==> src/rtl/cmd_loader_if.sv <==
// Host-to-loader bus: word stream in, command-memory write port and load status out.
// The master side is the host or testbench. The slave side is cmd_loader.
interface cmd_loader_if #(
  parameter int CMD_WIDTH      = 128,
  parameter int WORD_WIDTH     = 32,
  parameter int CMD_ADDR_WIDTH = 8
);
  logic                      start;
  logic [CMD_ADDR_WIDTH-1:0] base_addr;
  logic [CMD_ADDR_WIDTH:0]   num_cmds;
  logic [WORD_WIDTH-1:0]     word_in;
  logic                      word_valid;
  logic                      word_ready;
  logic [CMD_ADDR_WIDTH-1:0] cmd_write_addr;
  logic [CMD_WIDTH-1:0]      cmd_write;
  logic                      cmd_write_enable;
  logic                      busy;
  logic                      done;
  logic                      proc_reset;
  logic [WORD_WIDTH-1:0]     checksum;

  modport master (
    output start, base_addr, num_cmds, word_in, word_valid,
    input  word_ready, cmd_write_addr, cmd_write, cmd_write_enable,
           busy, done, proc_reset, checksum
  );

  modport slave (
    input  start, base_addr, num_cmds, word_in, word_valid,
    output word_ready, cmd_write_addr, cmd_write, cmd_write_enable,
           busy, done, proc_reset, checksum
  );
endinterface

==> src/rtl/cmd_loader.sv <==
// Packs streamed words into commands and writes them to sequential command-memory addresses.
// Defining CMD_LOADER_CHECKSUM_EN adds a running XOR of the accepted words.
module cmd_loader #(
  parameter int CMD_WIDTH      = 128,
  parameter int WORD_WIDTH     = 32,
  parameter int WORDS_PER_CMD  = 4,
  parameter int CMD_ADDR_WIDTH = 8
) (
  input  logic        clk,
  input  logic        reset,
  cmd_loader_if.slave bus
);
  localparam int IDX_W = (WORDS_PER_CMD > 1) ? $clog2(WORDS_PER_CMD) : 1;
  localparam logic [IDX_W-1:0] LAST_IDX = IDX_W'(WORDS_PER_CMD - 1);

  typedef enum logic [1:0] {IDLE, LOAD, DONE} state_t;

  state_t                    state_reg;
  logic [CMD_ADDR_WIDTH-1:0] addr_reg;
  logic [CMD_ADDR_WIDTH:0]   remaining_reg;
  logic [IDX_W-1:0]          idx_reg;
  logic [CMD_WIDTH-1:0]      pack_reg;
  logic [CMD_WIDTH-1:0]      pack_next;
  logic [CMD_WIDTH-1:0]      cmd_write_reg;
  logic                      wen_reg;
  logic                      done_reg;
  logic                      accept;
  logic                      start_ok;
  logic                      last_word;

  assign accept    = bus.word_valid && (state_reg == LOAD);
  assign start_ok  = bus.start && (state_reg != LOAD);
  assign last_word = accept && (idx_reg == LAST_IDX);

  // pack_next is the command including the word accepted this cycle.
  // The write register captures the complete command on the last word.
  for (genvar gi = 0; gi < WORDS_PER_CMD; gi++) begin : g_lane
    assign pack_next[gi*WORD_WIDTH +: WORD_WIDTH] =
      (accept && (idx_reg == IDX_W'(gi))) ? bus.word_in
                                          : pack_reg[gi*WORD_WIDTH +: WORD_WIDTH];
  end

  always_ff @(posedge clk) begin
    if (reset) begin
      state_reg     <= IDLE;
      addr_reg      <= '0;
      remaining_reg <= '0;
      idx_reg       <= '0;
      pack_reg      <= '0;
      cmd_write_reg <= '0;
      wen_reg       <= 1'b0;
      done_reg      <= 1'b0;
    end else begin
      wen_reg <= 1'b0;
      // Advance after each strobe. A newly latched base address overrides this below.
      if (wen_reg) begin
        addr_reg <= addr_reg + CMD_ADDR_WIDTH'(1);
      end
      case (state_reg)
        LOAD: begin
          if (accept) begin
            pack_reg <= pack_next;
            idx_reg  <= last_word ? '0 : idx_reg + IDX_W'(1);
          end
          if (last_word) begin
            cmd_write_reg <= pack_next;
            wen_reg       <= 1'b1;
            remaining_reg <= remaining_reg - (CMD_ADDR_WIDTH + 1)'(1);
            if (remaining_reg == (CMD_ADDR_WIDTH + 1)'(1)) begin
              state_reg <= DONE;
              done_reg  <= 1'b1;
            end
          end
        end
        default: begin
          if (start_ok) begin
            if (bus.num_cmds == '0) begin
              state_reg <= DONE;
              done_reg  <= 1'b1;
            end else begin
              state_reg     <= LOAD;
              done_reg      <= 1'b0;
              addr_reg      <= bus.base_addr;
              remaining_reg <= bus.num_cmds;
              idx_reg       <= '0;
            end
          end
        end
      endcase
    end
  end

`ifdef CMD_LOADER_CHECKSUM_EN
  logic [WORD_WIDTH-1:0] checksum_reg;

  always_ff @(posedge clk) begin
    if (reset) begin
      checksum_reg <= '0;
    end else if (start_ok) begin
      checksum_reg <= '0;
    end else if (accept) begin
      checksum_reg <= checksum_reg ^ bus.word_in;
    end
  end

  assign bus.checksum = checksum_reg;
`else
  assign bus.checksum = '0;
`endif

  assign bus.word_ready       = (state_reg == LOAD);
  assign bus.busy             = (state_reg == LOAD);
  assign bus.proc_reset       = reset || (state_reg == LOAD);
  assign bus.cmd_write_addr   = addr_reg;
  assign bus.cmd_write        = cmd_write_reg;
  assign bus.cmd_write_enable = wen_reg;
  assign bus.done             = done_reg;
endmodule

==> src/flat_wrapper.sv <==
// flat-port wrapper written by rule: the top's interface ports become plain ports
module cmd_loader_flat 
#(
  parameter int CMD_WIDTH      = 128,
  parameter int WORD_WIDTH     = 32,
  parameter int WORDS_PER_CMD  = 4,
  parameter int CMD_ADDR_WIDTH = 8
)
  (clk, reset, bus_start, bus_base_addr, bus_num_cmds, bus_word_in, bus_word_valid, bus_word_ready, bus_cmd_write_addr, bus_cmd_write, bus_cmd_write_enable, bus_busy, bus_done, bus_proc_reset, bus_checksum);
  cmd_loader_if #(.CMD_WIDTH(CMD_WIDTH), .WORD_WIDTH(WORD_WIDTH), .CMD_ADDR_WIDTH(CMD_ADDR_WIDTH)) bus_i ();
  input  logic clk;
  input  logic reset;
  input wire logic [$bits(bus_i.start)-1:0] bus_start;
  input wire logic [$bits(bus_i.base_addr)-1:0] bus_base_addr;
  input wire logic [$bits(bus_i.num_cmds)-1:0] bus_num_cmds;
  input wire logic [$bits(bus_i.word_in)-1:0] bus_word_in;
  input wire logic [$bits(bus_i.word_valid)-1:0] bus_word_valid;
  output wire logic [$bits(bus_i.word_ready)-1:0] bus_word_ready;
  output wire logic [$bits(bus_i.cmd_write_addr)-1:0] bus_cmd_write_addr;
  output wire logic [$bits(bus_i.cmd_write)-1:0] bus_cmd_write;
  output wire logic [$bits(bus_i.cmd_write_enable)-1:0] bus_cmd_write_enable;
  output wire logic [$bits(bus_i.busy)-1:0] bus_busy;
  output wire logic [$bits(bus_i.done)-1:0] bus_done;
  output wire logic [$bits(bus_i.proc_reset)-1:0] bus_proc_reset;
  output wire logic [$bits(bus_i.checksum)-1:0] bus_checksum;
  assign bus_i.start = bus_start;
  assign bus_i.base_addr = bus_base_addr;
  assign bus_i.num_cmds = bus_num_cmds;
  assign bus_i.word_in = bus_word_in;
  assign bus_i.word_valid = bus_word_valid;
  assign bus_word_ready = bus_i.word_ready;
  assign bus_cmd_write_addr = bus_i.cmd_write_addr;
  assign bus_cmd_write = bus_i.cmd_write;
  assign bus_cmd_write_enable = bus_i.cmd_write_enable;
  assign bus_busy = bus_i.busy;
  assign bus_done = bus_i.done;
  assign bus_proc_reset = bus_i.proc_reset;
  assign bus_checksum = bus_i.checksum;
  cmd_loader #(.CMD_WIDTH(CMD_WIDTH), .WORD_WIDTH(WORD_WIDTH), .WORDS_PER_CMD(WORDS_PER_CMD), .CMD_ADDR_WIDTH(CMD_ADDR_WIDTH)) u_core (.clk(clk), .reset(reset), .bus(bus_i));
endmodule
==> config.mk <==
export PLATFORM = ihp-sg13g2
export DESIGN_NAME = cmd_loader_flat
export DESIGN_NICKNAME = d
export VERILOG_FILES = /design/src/rtl/cmd_loader_if.sv /design/src/rtl/cmd_loader.sv /design/src/flat_wrapper.sv
export SDC_FILE = /design/constraint.sdc
export NUM_CORES = 1
export LEC_CHECK = 0
export ABC_AREA = 0
export BUFFER_PORTS_ARGS = -buffer_cell sg13g2_buf_2
export CAP_MARGIN = 10
export CELL_PAD_IN_SITES_DETAIL_PLACEMENT = 1
export CELL_PAD_IN_SITES_GLOBAL_PLACEMENT = 1
export CORE_MARGIN = 22
export CORE_UTILIZATION = 40
export CTS_CLUSTER_DIAMETER = 120
export CTS_CLUSTER_SIZE = 8
export DETAILED_ROUTE_END_ITERATION = 10
export PLACE_DENSITY = 0.81
export SYNTH_ARGS = -nofsm -noshare
export SYNTH_HDL_FRONTEND = slang
export SYNTH_SLANG_ARGS = --single-unit
==> constraint.sdc <==
create_clock -name clk -period 3.51 [get_ports clk]
set_input_delay 0.1755 -clock clk [delete_from_list [all_inputs] [get_ports clk]]
set_output_delay 0.1755 -clock clk [all_outputs]
set_load 0.05 [all_outputs]
==> flow_summary.ini, run 1 <==
[placement]
placed_cell_area_mm2 = 0.0242
port_buffers = 193
globalplace.congestion = 0.547
dpl.hpwl_mm = 34.9

[sta]
final.setup_skew_ps = 6.93
grt_setup_unrepaired = false
report.final.setup_viol = 0
drv_fanout = 0
final.setup.tns_ps = 0
worst_slew_margin_rel = 0.777
slew_violations = 0
timing_hold_violations_final = 0
final.min_clock_period_ps = 2000
timing_worst_slew_pin_value_ps = 560
fmax_mhz = 501
timing.final.crit_share = 0.569

[worst_setup_path]
worst_ep_required_time_ps = 3670
worstRegToRegCells = 7
critPathKind = reg2reg
cp_data_arrival_time_ps = 2160
cp_top_family = simple AND/OR/NAND/NOR gates
cp.buffers_inverters = 2
cp.depth = 7
cp_max_fo = 8
timing.critical_path.slowest_cell_delay_ps = 520
worst_path_max_delay_cell = nor3_1
worst_setup_path_end_kind = flop
cell_by_cell_trace_of_the_critical_path = nand3b_1 -> nor3_1 -> buf_1 -> buf_1 -> mux2_1 -> nor2_1 -> nor3_1
register_to_register_setup_slack_ps = 1510
start_kind = flop

[routing]
wire_length_per_cell_after_detailed_routing_um = 28.5
via_count = 8210
via_per_inst = 5.26
drcViolationCount = 0
totalWireLength_mm = 44.5
drt-initial-drc-count = 313
firstDrtPassIters = 4
ant_nets = 0

[floorplan]
die_height_um = 274
taps = 0
initial_core_utilization = 0.406
pin_count = 226
die_w_um = 274
number_of_rows_created_at_floorplan = 60
dieArea_mm2 = 0.0752
core-area_mm2 = 0.0521

[run_status]
run_status = complete, no violations

[pwr]
power_per_cell_area_mw_per_mm2 = 250
power_leakage_nw = 1640
vdd_drop_max_mv = 3.90
total_internal_power_mw = 5.44
share_comb_of_total_power = 0.043
power.net_switching_mw = 1.03
clkPwrFrac = 0.361
swShare = 0.160
share_seq_of_total_power = 0.596

[layout]
largest_register_ffs = 128
area_growth_pct = 22.0
layout_common_cells = dfrbpq_1 (246), tiehi (246), buf_2 (194), nor2_1 (149), and2_1 (101)
insertedDiodeCount = 0
post-route-cell-area_mm2 = 0.0258
layout.nets = 1613
drive_above_1_share = 0.274

[clock_network]
cts_tree = done
post_cts_resized = 0
insertion_delay_ps = 290
cts.root.buffer_cell = buf_8
tritoncts.num_buffers = 40
htreeDepth = 3
clkSlewWorstSetupHoldPaths_ps = 30
cts_num_sinks = 246
cts_hold_buf = 0
post-cts-setup-buffer-count = 0
max-clock-path-buffers = 3

[synthesis]
synthesis.yosys.warnings = 1
netlist.top_cell.by_area = dfrbpq_1
ys_seq_elements = 246
synth-seq-area-share = 0.569
ys.flop_type = dfrbpq_1
netlist-cell-type-count = 40
post_synth_inst_count = 1062
netlist_top_cells_area = dfrbpq_1 (57%), mux2_2 (6.0%), nor2_1 (5.1%)
postSynthAreaPerCell_um2 = 20.0
synth_largest_type_area_fraction = 0.569
synth.cell_area_mm2 = 0.0212

[grt]
via_count_of_the_first_global_routing_pass = 9122
globalRoute.totalOverflow = 0
antenna_violations_before_repair = 0
grt_start_max_net_pins = 9
grt_first_pass_wirelength_mm = 67.5
grt_util_all_layers = 0.0767

[min_path]
timing.hold.worst_path_depth = 2
timing.hold.worst.class = in2reg

[flow_run]
drv.max_cap_violation_count = 0
kinds of logic (layout without fill, tap and decap cells):
logic type	Yosys count	in the layout	synth area share
and+or+nand+nor	516	516	0.231
DFF	246	246	0.569
buffers and inverters	121	343	0.0733
muxes	98	98	0.0894
AOI/OAI and AO/OA	71	71	0.0317
xor gates and xnor gates	8	8	0.00548
other	2	278	0.000685
worst reg2reg max path, delay by kind of cell (launching register included):
family	cells	stage delay, ps
AND/OR/NAND/NOR	4	890
buffers and inverters	2	560
multiplexers	1	220
flip-flops	1	190
routing by layer:
layer	share of wire	wire length [um]	global-route usage	up-vias
Metal4	0.012	542	0	2
Metal2	0.55	24400	0.192	3770
Metal5	0.00076	34	0	-
Metal1	-	-	-	4368
Metal3	0.44	19500	0.122	70
area by class of cell:
| type | count | area (um^2) |
|---|---|---|
| inverters | 7 | 50.8 |
| clock buffers | 41 | 1660 |
| multi-input cells | 693 | 7570 |
| flip-flops and latches | 246 | 12100 |
| clock inverters | 1 | 7.26 |
| fillers | 3450 | 26300 |
| tie cells | 278 | 2020 |
| repair buffers | 294 | 2490 |
power by group through the flow:
stage                     Combinational [mW]  Clock [mW]  Sequential (mW)
after floorplan                        0.200           0             3.90
after global placement                 0.269           0             3.89
after detailed placement               0.272           0             3.89
after CTS                              0.274        2.37             3.86
after global routing                   0.308        2.47             3.86
final                                  0.280        2.34             3.86
through the flow:
stage	hold slack (ps)	util	power, mW	instances	setup slack (ps)
3_5_place_dp	293	0.464	4.16	1518	1430
6_report	52.4	0.496	6.47	1560	1510
4_1_cts	22.2	0.496	6.50	1560	1460
5_1_grt	15.6	0.496	6.63	1560	1310
2_1_floorplan	280	-	4.10	1338	2200
3_3_place_gp	286	0.464	4.15	1518	1530
path summary, 6_finish.rpt:
path / from / to
worst max-delay path: u_core.bus.done / u_core.bus.cmd_write[39]
worst min-delay path: reset / u_core.bus.cmd_write_addr[2]
worst max register to register: u_core.bus.done / u_core.bus.cmd_write[39]
worst min register to register: u_core.bus.cmd_write[116] / u_core.bus.cmd_write[116]
Yosys cell counts, types with 6 or more instances:
master / number
a21oi_1: 48
and2_1: 101
buf_1: 64
buf_4: 7
buf_8: 34
dfrbpq_1: 246
inv_1: 6
mux2_1: 34
mux2_2: 64
nand2_1: 71
nand3_1: 7
nor2_1: 149
nor2_2: 60
nor3_1: 48
nor3_2: 63
o21ai_1: 17
(Power assumes the default switching activity.)
==> run 2, diff against run 1 <==
- PLACE_DENSITY: 0.81 -> 0.84
- clock period: 3.51 -> 1.79 ns (I/O delays scaled with it)
==> flow_summary.ini, run 2 (same netlist as run 1, synthesis figures left out) <==
[clock_network]
max-clock-path-buffers = 3
htreeDepth = 3
insertion_delay_ps = 290
tritoncts.num_buffers = 40
cts.root.buffer_cell = buf_8
post_cts_resized = 0
cts_hold_buf = 21
cts_num_sinks = 246
cts_tree = done
post-cts-setup-buffer-count = 0
clkSlewWorstSetupHoldPaths_ps = 20

[worst_setup_path]
cp_max_fo = 8
crit_path_frequent_cell = nor3_1
crit_start = u_core.bus.done
timing.critical_path.slowest_cell_delay_ps = 260
worst_path_max_delay_cell = nand3b_1
cp.buffers_inverters = 2
critPathKind = reg2reg
cell_by_cell_trace_of_the_critical_path = nand3b_1 -> nor3_1 -> buf_2 -> buf_1 -> mux2_1 -> nor2_1 -> nor3_1
reg2reg_from = u_core.bus.done
worst_setup_path_end_kind = flop
start_kind = flop
worst_ep_required_time_ps = 1960
cp_data_arrival_time_ps = 1680
cp_top_family = simple AND/OR/NAND/NOR gates

[sta]
drv_fanout = 0
fmax_mhz = 662
timing.final.crit_share = 0.844
timing_hold_violations_final = 0
worst_slack_ps = 280
final.setup.tns_ps = 0
final.min_clock_period_ps = 1510
worst_slew_margin_rel = 0.897
final.setup_skew_ps = 8.32
timing_worst_slew_pin_value_ps = 259
grt_setup_unrepaired = false
report.final.setup_viol = 0
slew_violations = 0

[routing]
via_count = 8230
wl_metal4_um = 250
drt-initial-drc-count = 351
drcViolationCount = 0
route.metal3.wl_mm = 19.1
detail_route.wirelength.metal2_mm = 26.1
ant_nets = 0
totalWireLength_mm = 45.4
firstDrtPassIters = 4
via_per_inst = 5.16
wire_length_per_cell_after_detailed_routing_um = 28.4

[floorplan]
taps = 0
dieArea_mm2 = 0.0752
pin_count = 226
initial_core_utilization = 0.406
number_of_rows_created_at_floorplan = 60
die_w_um = 274
die_height_um = 274
core-area_mm2 = 0.0521

[flow_run]
drv.max_cap_violation_count = 0

[pwr]
power.net_switching_mw = 2.01
vdd_drop_max_mv = 5.36
share_comb_of_total_power = 0.046
power_leakage_nw = 1620
power_per_cell_area_mw_per_mm2 = 481
swShare = 0.158
share_seq_of_total_power = 0.595
clkPwrFrac = 0.358
total_internal_power_mw = 10.7

[grt]
via_count_of_the_first_global_routing_pass = 9294
globalRoute.totalOverflow = 0
antenna_violations_before_repair = 0
grt_util_all_layers = 0.0785
grt_first_pass_wirelength_mm = 69.2
grt_start_max_net_pins = 9

[layout]
area_growth_pct = 24.5
fillers = 3448
insertedDiodeCount = 0
layout.nets = 1649
largest_register_ffs = 128
drive_above_1_share = 0.279
layout_common_cells = dfrbpq_1 (246), tiehi (246), buf_2 (207), nor2_1 (149), and2_1 (101)

[run_status]
run_status = complete, no violations

[placement]
port_buffers = 193
dp_slack_ps = 272
globalplace.congestion = 0.553
dpl.hpwl_mm = 35.3

[min_path]
timing.hold.worst.class = in2reg
timing.hold.worst.start = bus_word_in[9]
[run 2: changes by cell type in the layout (fill, tap and decap cells not counted), sizes merged]
cell         delta
dlygate4sd3    +22
buf            +14
[run 2: layout make-up]
class / instances / area [um^2] / area share
Timing Repair Buffer: 330 / 3020 / 0.114
Sequential cell: 246 / 12100 / 0.457
Clock inverter: 1 / 7.26 / 0.000275
Clock buffer: 41 / 1660 / 0.0631
Multi-Input combinational cell: 693 / 7570 / 0.287
Inverter: 7 / 50.8 / 0.00193
Tie cell: 278 / 2020 / 0.0765
[run 2: final timing paths]
check,to,slack (ps),cells past startpoint
worst min-delay path,u_core.bus.cmd_write[105],20,3
worst min register to register,u_core.bus.cmd_write[96],290,2
worst max register to register,u_core.bus.cmd_write[43],280,7
worst max-delay path,u_core.bus.cmd_write[43],280,7
[run 2: power by group through the flow]
stage / clock (mW) / sequential [mW] / combinational [mW]
final: 4.55 / 7.56 / 0.589
after global routing: 4.81 / 7.56 / 0.647
after CTS: 4.63 / 7.56 / 0.575
after detailed placement: 0 / 7.62 / 0.541
after global placement: 0 / 7.62 / 0.531
after floorplan: 0 / 7.64 / 0.391
[run 2: through the flow]
| step | util | cell area, um^2 | power [mW] | hold WS (ps) | instances |
|---|---|---|---|---|---|
| 3_5_place_dp | 0.467 | 24300 | 8.16 | 288 | 1532 |
| 4_1_cts | 0.506 | 26400 | 12.8 | 1.31 | 1595 |
| 3_3_place_gp | 0.467 | 24300 | 8.15 | 283 | 1532 |
| 6_report | 0.506 | 26400 | 12.7 | 18.7 | 1596 |
| 5_1_grt | 0.506 | 26400 | 13.0 | 1.93 | 1596 |
| 2_1_floorplan | - | 23200 | 8.03 | 195 | 1338 |
[run 2: tightest hold or removal path, cell delays in order]
cell	delay, ps
buf_2	90
nand2_1	40
a21oi_1	50
[run 2: metal layers]
| layer | up-vias | global-route usage | part of all wire |
|---|---|---|---|
| Metal1 | 4452 | - | - |
| Metal2 | 3727 | 0.203 | 0.57 |
| Metal3 | 49 | 0.120 | 0.42 |
| Metal5 | - | 0 | 0.000088 |
| Metal4 | 2 | 0 | 0.0055 |
